[src/rtl/i2s_pkg.sv]
// i2s_pkg: shared constants for the I2S output stage.
//   Default divider, slot and sample sizes; derived frame length and
//   bit-counter width; channel index constants for the shadow registers.
//   Related build option: I2S_LEFT_JUSTIFIED_EN (handled in i2s_serializer).
package i2s_pkg;

  localparam int DEF_MCLK_HALF = 1;
  localparam int DEF_BCLK_HALF = 4;
  localparam int DEF_SLOT_BITS = 32;
  localparam int DEF_SAMPLE_W  = 24;

  localparam int FRAME_BITS = 2 * DEF_SLOT_BITS;
  localparam int BIT_CNT_W  = $clog2(FRAME_BITS);

  localparam logic CH_LEFT  = 1'b0;
  localparam logic CH_RIGHT = 1'b1;

  // Counter width able to hold 0..n-1, never narrower than one bit.
  function automatic int cnt_width(input int n);
    return (n > 1) ? $clog2(n) : 1;
  endfunction

endpackage

[src/rtl/i2s_clk_gen.sv]
// i2s_clk_gen: free-running mclk and bclk dividers for the I2S stage.
// Ports:
//   clk        system clock
//   rst        synchronous, active-high reset
//   mclk       DAC master clock, toggles every MCLK_HALF clk cycles
//   bclk       bit clock, toggles every BCLK_HALF clk cycles
//   bclk_fall  one-cycle enable, high in the cycle whose edge drives bclk 1->0
module i2s_clk_gen
  import i2s_pkg::*;
#(
  parameter int MCLK_HALF = DEF_MCLK_HALF,
  parameter int BCLK_HALF = DEF_BCLK_HALF
) (
  input  logic clk,
  input  logic rst,
  output logic mclk,
  output logic bclk,
  output logic bclk_fall
);

  localparam int MW = cnt_width(MCLK_HALF);
  localparam int BW = cnt_width(BCLK_HALF);

  logic [MW-1:0] mclk_cnt;
  logic [BW-1:0] bclk_cnt;
  logic          bclk_wrap;

  assign bclk_wrap = (bclk_cnt == BW'(BCLK_HALF - 1));
  // Decoded from registers so the consumer updates on the same edge bclk falls.
  assign bclk_fall = bclk_wrap & bclk;

  always_ff @(posedge clk) begin
    if (rst) begin
      mclk_cnt <= '0;
      bclk_cnt <= '0;
      mclk     <= 1'b0;
      bclk     <= 1'b0;
    end else begin
      if (mclk_cnt == MW'(MCLK_HALF - 1)) begin
        mclk_cnt <= '0;
        mclk     <= ~mclk;
      end else begin
        mclk_cnt <= mclk_cnt + 1'b1;
      end

      if (bclk_wrap) begin
        bclk_cnt <= '0;
        bclk     <= ~bclk;
      end else begin
        bclk_cnt <= bclk_cnt + 1'b1;
      end
    end
  end

endmodule

[src/rtl/i2s_serializer.sv]
// i2s_serializer: stereo 24-bit sample to I2S serial stream for the DAC.
// Ports:
//   clk            system clock (25 MHz)
//   rst            synchronous, active-high reset
//   in_left        signed left sample, held stable by upstream
//   in_right       signed right sample
//   sample_strobe  one-clk pulse in the cycle in_left/in_right are captured
//   mclk, bclk     master and bit clocks
//   lrclk          word select (I2S: 0 = left; left-justified: 1 = left)
//   sdata          serial data, MSB first, changes only as bclk falls
// Build option: define I2S_LEFT_JUSTIFIED_EN for left-justified format
// (no one-bit MSB delay, inverted lrclk, lrclk resets to 1).
module i2s_serializer
  import i2s_pkg::*;
#(
  parameter int MCLK_HALF = DEF_MCLK_HALF,
  parameter int BCLK_HALF = DEF_BCLK_HALF,
  parameter int SLOT_BITS = DEF_SLOT_BITS,
  parameter int SAMPLE_W  = DEF_SAMPLE_W
) (
  input  logic                clk,
  input  logic                rst,
  input  logic [SAMPLE_W-1:0] in_left,
  input  logic [SAMPLE_W-1:0] in_right,
  output logic                sample_strobe,
  output logic                mclk,
  output logic                bclk,
  output logic                lrclk,
  output logic                sdata
);

  localparam int FRAME_N = 2 * SLOT_BITS;
  localparam int CNT_W   = cnt_width(FRAME_N);
  localparam int IDX_W   = cnt_width(SAMPLE_W);

`ifdef I2S_LEFT_JUSTIFIED_EN
  localparam logic LRCLK_RST = 1'b1;
`else
  localparam logic LRCLK_RST = 1'b0;
`endif

  logic                bclk_fall;
  logic [CNT_W-1:0]    bit_cnt;
  logic [SAMPLE_W-1:0] shadow     [2];
  logic [SAMPLE_W-1:0] shadow_nxt [2];
  logic [CNT_W-1:0]    cnt_nxt;
  logic [CNT_W-1:0]    pos;
  logic [CNT_W-1:0]    kpos;
  logic [IDX_W-1:0]    idx;
  logic                capture;
  logic                ch_sel;
  logic                right_slot;
  logic                bit_nxt;

  i2s_clk_gen #(
    .MCLK_HALF (MCLK_HALF),
    .BCLK_HALF (BCLK_HALF)
  ) u_clk_gen (
    .clk       (clk),
    .rst       (rst),
    .mclk      (mclk),
    .bclk      (bclk),
    .bclk_fall (bclk_fall)
  );

  always_comb begin
    cnt_nxt = (bit_cnt == CNT_W'(FRAME_N - 1)) ? '0 : bit_cnt + 1'b1;
    capture = (cnt_nxt == '0);

    // The bit launched with the capture edge must come from the new sample
    // in left-justified mode, so select from the post-capture shadow value.
    shadow_nxt[CH_LEFT]  = capture ? in_left  : shadow[CH_LEFT];
    shadow_nxt[CH_RIGHT] = capture ? in_right : shadow[CH_RIGHT];

`ifdef I2S_LEFT_JUSTIFIED_EN
    pos = cnt_nxt;
`else
    // I2S delays data by one bclk relative to the lrclk edge.
    pos = (cnt_nxt == '0) ? CNT_W'(FRAME_N - 1) : cnt_nxt - 1'b1;
`endif

    ch_sel     = (pos >= CNT_W'(SLOT_BITS));
    kpos       = ch_sel ? pos - CNT_W'(SLOT_BITS) : pos;
    idx        = IDX_W'(SAMPLE_W - 1) - IDX_W'(kpos);
    bit_nxt    = (kpos < CNT_W'(SAMPLE_W)) ? shadow_nxt[ch_sel][idx] : 1'b0;
    right_slot = (cnt_nxt >= CNT_W'(SLOT_BITS));
  end

  always_ff @(posedge clk) begin
    if (rst) begin
      bit_cnt          <= CNT_W'(FRAME_N - 1);
      shadow[CH_LEFT]  <= '0;
      shadow[CH_RIGHT] <= '0;
      lrclk            <= LRCLK_RST;
      sdata            <= 1'b0;
      sample_strobe    <= 1'b0;
    end else begin
      sample_strobe <= 1'b0;
      if (bclk_fall) begin
        bit_cnt          <= cnt_nxt;
        shadow[CH_LEFT]  <= shadow_nxt[CH_LEFT];
        shadow[CH_RIGHT] <= shadow_nxt[CH_RIGHT];
        sample_strobe    <= capture;
        sdata            <= bit_nxt;
`ifdef I2S_LEFT_JUSTIFIED_EN
        lrclk            <= ~right_slot;
`else
        lrclk            <= right_slot;
`endif
      end
    end
  end

endmodule

[config.mk]
export PLATFORM = ihp-sg13g2
export DESIGN_NAME = i2s_serializer
export DESIGN_NICKNAME = d
export VERILOG_FILES = /design/src/rtl/i2s_pkg.sv /design/src/rtl/i2s_clk_gen.sv /design/src/rtl/i2s_serializer.sv
export SDC_FILE = /design/constraint.sdc
export NUM_CORES = 1
export LEC_CHECK = 0
export BUFFER_PORTS_ARGS = -buffer_cell sg13g2_buf_2
export CAP_MARGIN = 20
export CORE_MARGIN = 35
export CORE_UTILIZATION = 40
export CTS_BUF_LIST = sg13g2_buf_4 sg13g2_buf_8
export DETAILED_ROUTE_END_ITERATION = 8
export HOLD_SLACK_MARGIN = 0.02
export SYNTH_ARGS = -nofsm -noshare
export SYNTH_HDL_FRONTEND = slang
export SYNTH_SLANG_ARGS = --single-unit
export TNS_END_PERCENT = 5
[constraint.sdc]
create_clock -name clk -period 1.8 [get_ports clk]
set_input_delay 0.18 -clock clk [delete_from_list [all_inputs] [get_ports clk]]
set_output_delay 0.18 -clock clk [all_outputs]
set_load 0.05 [all_outputs]
==> results of run 1 <==
-- registers in the layout (all words and copies together) (netlist names) --
name	flops
u_clk_gen.bclk_cnt	2
bit_cnt	6
u_clk_gen.mclk_cnt	1
u_clk_gen.mclk	1
u_clk_gen.bclk	1
lrclk	1
shadow	48
sample_strobe	1
sdata	1
-- power by group through the flow --
stage / sequential (mW) / clock [mW] / combinational (mW)
after CTS: 1.87 / 1.08 / 0.173
after floorplan: 1.89 / 0 / 0.0750
after global placement: 1.89 / 0 / 0.132
final: 1.87 / 1.05 / 0.191
after global routing: 1.87 / 1.13 / 0.207
after detailed placement: 1.89 / 0 / 0.134
-- stage by stage --
| stage | area (µm²) | util (%) | power, mW | setup WS (ns) |
|---|---|---|---|---|
| 2_1_floorplan | 6620 | - | 1.97 | 0.568 |
| 3_3_place_gp | 7030 | 46.9 | 2.02 | 0.280 |
| 3_5_place_dp | 7030 | 46.9 | 2.02 | 0.272 |
| 4_1_cts | 7940 | 53.0 | 3.12 | 0.0218 |
| 5_1_grt | 8130 | 54.3 | 3.21 | 0.00916 |
| 6_report | 8130 | 54.3 | 3.11 | 0.101 |
-- cells in the mapped netlist --
cell type / count / area, µm²
a21o_1: 3 / 38.1
a21oi_1: 63 / 572
a21oi_2: 2 / 29.0
a221oi_1: 6 / 87.1
and2_1: 6 / 54.4
and3_1: 3 / 38.1
buf_1: 13 / 94.3
buf_16: 1 / 45.4
buf_2: 7 / 63.5
buf_4: 5 / 72.6
buf_8: 7 / 165
dfrbpq_1: 62 / 3040
inv_1: 6 / 32.7
inv_2: 1 / 7.26
mux2_1: 8 / 145
nand2_1: 105 / 762
nand2_2: 1 / 10.9
nand2b_1: 8 / 72.6
nand3_1: 8 / 72.6
nand4_1: 2 / 21.8
nor2_1: 12 / 87.1
nor2_2: 1 / 10.9
nor2b_1: 8 / 72.6
nor3_1: 7 / 63.5
nor4_1: 11 / 120
nor4_2: 1 / 21.8
o21ai_1: 29 / 263
tiehi: 1 / 7.26
tielo: 1 / 7.26
xnor2_1: 3 / 43.5
xor2_1: 4 / 58.1
-- worst max-delay path: stages, from the launching register on --
cell	delay, ns
dfrbpq_1	0.26
and3_1	0.24
buf_1	0.17
nand3_1	0.12
buf_1	0.15
buf_2	0.15
nand2_1	0.06
a21oi_1	0.06
dlygate4sd3_1	0.38
-- worst paths after layout --
check / cells past startpoint / slack (ns) / from / end
worst min register to register: 1 / 0.30 / u_clk_gen.bclk_cnt[0]$_SDFF_PP0_ / u_clk_gen.bclk_cnt[0]$_SDFF_PP0_
worst min-delay path: 3 / 0.03 / in_left[10] / shadow[0][10]$_SDFFCE_PN0P_
worst max-delay path: 8 / 0.10 / bit_cnt[4]$_SDFFE_PP1P_ / shadow[0][36]$_SDFFCE_PN0P_
worst max register to register: 8 / 0.10 / bit_cnt[4]$_SDFFE_PP1P_ / shadow[0][36]$_SDFFCE_PN0P_
-- what timing repair did --
action	in CTS	in global routing
hold endpoints to repair	31	10
setup buffers	0	4
resized for setup	0	1
hold buffers	31	10
endpoints found under the setup margin	0	1
-- area by class of cell --
type / count / area (µm²)
Clock buffer: 17 / 392
Clock inverter: 2 / 10.9
Fill cell: 834 / 6850
Inverter: 7 / 39.9
Multi-Input combinational cell: 291 / 2640
Sequential cell: 62 / 3040
Tie cell: 63 / 457
Timing Repair Buffer: 143 / 1550
-- metal layers --
layer   GRT usage (%)  wire, µm
Metal5              0         7
Metal2           12.2      7230
Metal4         0.0471       462
Metal3           8.54      6360
-- kinds of logic (layout without fill, tap and decap cells) --
| group | Yosys count | in the layout | share of synthesized area, % |
|---|---|---|---|
| AOI/OAI and AO/OA | 103 | 103 | 16.0 |
| xor gates and xnor gates | 7 | 7 | 1.65 |
| buffers and inverters | 40 | 169 | 7.78 |
| DFF | 62 | 62 | 49.2 |
| muxes | 8 | 8 | 2.35 |
| other | 2 | 63 | 0.235 |
| and+or+nand+nor | 173 | 173 | 22.8 |
==> results.tsv, run 1 <==
metric	value	unit
outcome	finished with violations	
violations	fanout limit	
die-height	194	µm
ys_ff_latch	62	
layout_common_cells	105 x nand2_1, 63 x a21oi_1, 62 x dfrbpq_1, 62 x tiehi, 59 x buf_2	
worst-endpoint-arrival	1.91	ns
largest_clock_skew_in_the_final_design	0.00386	ns
net-switching-power	0.471	mW
post-route-period-util	94.4	%
pwr-share-seq	60.1	%
hpwlAfterDp	11000	µm
power_frac_clock	33.8	%
netSwitchingFraction	15.1	%
worstSetupEndpointType	flop	
drt-vias-per-instance	5.41	
floorplan.core_area	15000	µm²
power.density_cell_area	382	nW/µm²
grt_max_degree	17	
p_int	2.64	mW
initialDrtViolationCount	220	
ys_seq_area_share	49.2	%
overall_routed_net_length	14100	µm
finalNonFillerCells	585	
fin_tns_setup	0	ns
cts_sinks	62	
drv_fanout	1	
worstPathMaxFanout	8	
power.ir.vdd_worst	8.83	mV
tritoncts_clock_tree	done	
timing_worst_setup_path_type	reg2reg	
drive_gt1_share	14.4	%
insertion_delay	0.33	ns
cts_max_path_buffers	2	
timing.final.max_slew_violations	0	
clk_transition_reported_paths	0.03	ns
avgSynthCellArea	15.6	µm²
place.port_buffers	54	
place_inst	521	
via_count_of_the_first_global_routing_pass	3285	
numCtsBuffers	17	
ios	55	
power.share.combinational	6.2	%
number_of_antenna_violations_at_the_first_check_in_global_routing	0	
htreeDepth	4	
data_required_time_of_the_worst_path	2.01	ns
start_util	41.2	%
max_slew.worst_pin.slew	0.333	ns
vias	3165	
route.antenna.remaining_nets	0	
layout.nets	635	
chipWidth	194	µm
grt_first_pass_wirelength	21300	µm
power_leakage	478	nW
timing.max_cap.violations	0	
finalHoldViolations	0	
layout-area-overhead-vs-synth	31.6	%
gp_congestion	0.510	
critPathLaunchType	flop	
max-slew-margin-rel	86.7	%
route.detailed.drc	0	
max_freq	0.589	GHz
drt-wirelength-per-cell	24.0	µm
layout.cells.most_common	nand2_1	
setup_viol_count_final	0	
antennaDiodeCount	0	
cell_row_count	32	
ys_warn_count	1	
unrepaired_setup_endpoints_after_global_routing	false	
synthesized_cell_area	6180	µm²
grt_use_total	5.11	%
final_period_minus_worst_setup_slack	1.70	ns
gr-total-overflow	0	
cts_root_buffer	buf_4	
hold_ws	0.0331	ns
nWellTaps	0	
first_pass_iters	4	
floorplan.die_area	37700	µm²
worst_hold_path_type	in2reg	
syn-instance-count	395	
netlist-cell-type-count	31	
Note: power is estimated with default switching activity, not from simulation.
==> run 2, diff against run 1 <==
--- a/config.mk
+++ b/config.mk
@@ -7,11 +7,13 @@
 export LEC_CHECK = 0
 export BUFFER_PORTS_ARGS = -buffer_cell sg13g2_buf_2
 export CAP_MARGIN = 20
+export CORE_ASPECT_RATIO = 0.75
 export CORE_MARGIN = 35
-export CORE_UTILIZATION = 40
+export CORE_UTILIZATION = 45
 export CTS_BUF_LIST = sg13g2_buf_4 sg13g2_buf_8
 export DETAILED_ROUTE_END_ITERATION = 8
 export HOLD_SLACK_MARGIN = 0.02
+export PLACE_DENSITY = 0.66
 export SYNTH_ARGS = -nofsm -noshare
 export SYNTH_HDL_FRONTEND = slang
 export SYNTH_SLANG_ARGS = --single-unit
==> results.tsv, run 2 (same netlist as run 1, synthesis figures left out) <==
metric	value	unit	change
critical_path.n_buffers_inverters	3		was 4
largest_reg_flops	48		unchanged
drive_gt1_share	13.8	%	was 14.4%
cell_occurring_most_often_along_the_worst_timing_path	buf_1		unchanged
grt_use_total	5.34	%	was 5.11%
drt-vias-per-instance	5.47		was 5.41
p_total	3.11	mW	about the same
antennaDiodeCount	0		unchanged
clk_transition_reported_paths	0.03	ns	about the same
insertion_delay	0.33	ns	about the same
outcome	finished with violations		unchanged
vias	3161		was 3165
numCtsBuffers	17		unchanged
cts_root_buffer	buf_4		unchanged
layout.cells.most_common	nand2_1		unchanged
timing.final.max_slew_violations	0		unchanged
die-height	171	µm	was 194 µm
gr-total-overflow	0		unchanged
unrepaired_setup_endpoints_after_global_routing	false		unchanged
path_delay_family	buffers and inverters		unchanged
gp_congestion	0.512		was 0.510
data_required_time_of_the_worst_path	1.99	ns	was 2.01 ns
floorplan.die_area	35200	µm²	was 37700 µm²
number_of_antenna_violations_at_the_first_check_in_global_routing	0		unchanged
layout-area-overhead-vs-synth	29.9	%	was 31.6%
cts_sinks	62		unchanged
worst-endpoint-arrival	1.74	ns	was 1.91 ns
hpwlAfterDp	11000	µm	about the same
max_slew.worst_pin.slew	0.325	ns	was 0.333 ns
htreeDepth	4		unchanged
layout_setup_ws	0.259	ns	was 0.101 ns
tritoncts_clock_tree	done		unchanged
first_pass_iters	4		unchanged
critPathLaunchType	flop		unchanged
nWellTaps	0		unchanged
overall_routed_net_length	13700	µm	was 14100 µm
finalNonFillerCells	578		was 585
crit_chain	nand2_2 > buf_1 > nor4_2 > buf_1 > buf_1 > nand2_1 > a21oi_1		was and3_1 > buf_1 > nand3_1 > buf_1 > buf_2 > nand2_1 > a21oi_1 > dlygate4sd3_1
cts_max_path_buffers	2		unchanged
placed_area	6980	µm²	was 7030 µm²
stdcell_area	8030	µm²	was 8130 µm²
drv_fanout	1		unchanged
worst_path_max_delay_cell	dfrbpq_1		was dlygate4sd3_1
max-slew-margin-rel	87.0	%	was 86.7%
route.antenna.remaining_nets	0		unchanged
largest_register	shadow		unchanged
worst_hold_path_type	in2reg		unchanged
setup_viol_count_final	0		unchanged
finalHoldViolations	0		unchanged
post-route-period-util	85.6	%	was 94.4%
grt_max_degree	17		unchanged
cell_row_count	26		was 32
fin_tns_setup	0	ns	unchanged
route.detailed.drc	0		unchanged
via_count_of_the_first_global_routing_pass	3272		was 3285
layout_common_cells	105 x nand2_1, 63 x a21oi_1, 62 x dfrbpq_1, 62 x tiehi, 57 x buf_2		was 105 x nand2_1, 63 x a21oi_1, 62 x dfrbpq_1, 62 x tiehi, 59 x buf_2
floorplan.core_area	13300	µm²	was 15000 µm²
dpl_worst_slack	0.162	ns	was 0.272 ns
layout.nets	628		was 635
worstSetupEndpointType	flop		unchanged
worstPathMaxFanout	8		unchanged
power.ir.vdd_worst	6.86	mV	was 8.83 mV
place_inst	519		was 521
num-fill-cells	708		was 834
place.port_buffers	54		unchanged
reg.largest.list	shadow (48), bit_cnt (6), u_clk_gen.bclk_cnt (2)		unchanged
cpPeakStageDelay	0.27	ns	was 0.38 ns
largest_clock_skew_in_the_final_design	0.00808	ns	was 0.00386 ns
start_util	46.6	%	was 41.2%
drt-wirelength-per-cell	23.7	µm	was 24.0 µm
max_freq	0.649	GHz	was 0.589 GHz
timing_worst_setup_path_type	reg2reg		unchanged
timing.max_cap.violations	0		unchanged
power.density_cell_area	388	nW/µm²	was 382 nW/µm²
ios	55		unchanged
initialDrtViolationCount	137		was 220
chipWidth	205	µm	was 194 µm
power_leakage	375	nW	was 478 nW
grt_first_pass_wirelength	21300	µm	about the same
violations	fanout limit		unchanged
final_period_minus_worst_setup_slack	1.54	ns	was 1.70 ns
==> run 2: power breakdown <==
group / total, mW / switching [mW] / internal [mW]
combinational: 0.188 / 0.0842 / 0.103
sequential: 1.87 / 0.00703 / 1.86
clock: 1.06 / 0.386 / 0.671
==> run 2: through the flow <==
| step | hold WS [ns] | utilization, % |
|---|---|---|
| floorplan | 0.270 | - |
| global placement | 0.286 | 52.6 |
| detailed placement | 0.286 | 52.6 |
| CTS | 0.0206 | 59.5 |
| global route | 0.0209 | 60.5 |
| finish | 0.0245 | 60.5 |
==> run 2: final cells by class <==
type	instances	area (µm²)	area share (%)
Clock buffer	17	392	4.88
Clock inverter	2	10.9	0.136
Inverter	7	39.9	0.497
Multi-Input combinational cell	291	2640	32.9
Sequential cell	62	3040	37.8
Tie cell	63	457	5.70
Timing Repair Buffer	136	1440	18.0
==> run 2: repair_timing <==
action	CTS	global route
setup endpoints to repair	0	17
setup buffers	0	1
resized for setup	0	0
hold endpoints to repair	30	8
hold buffers	31	8
==> run 2: worst min-delay path: cells and delay by family <==
family / cells / cell delay [ns]
buffers and inverters: 1 / 0.06
and+or+nand+nor: 1 / 0.03
AOI/OAI and AO/OA: 1 / 0.05
==> run 2: final timing paths <==
kind                                                        from                               end  slack [ns]  depth (start not counted)
worst max-delay path                     bit_cnt[1]$_SDFFE_PP1P_       shadow[0][14]$_SDFFCE_PN0P_        0.26                          7
worst min-delay path                                 in_left[12]       shadow[0][12]$_SDFFCE_PN0P_        0.02                          3
worst max register to register           bit_cnt[1]$_SDFFE_PP1P_       shadow[0][14]$_SDFFCE_PN0P_        0.26                          7
worst min register to register  u_clk_gen.bclk_cnt[0]$_SDFF_PP0_  u_clk_gen.bclk_cnt[0]$_SDFF_PP0_        0.30                          1
==> run 2: layer usage <==
metal | wire, µm | vias to the layer above | track usage (%)
Metal5 | 0 | - | 0
Metal1 | - | 1684 | -
Metal2 | 6920 | 1384 | 13.1
Metal3 | 6170 | 93 | 8.73
Metal4 | 602 | 0 | 0
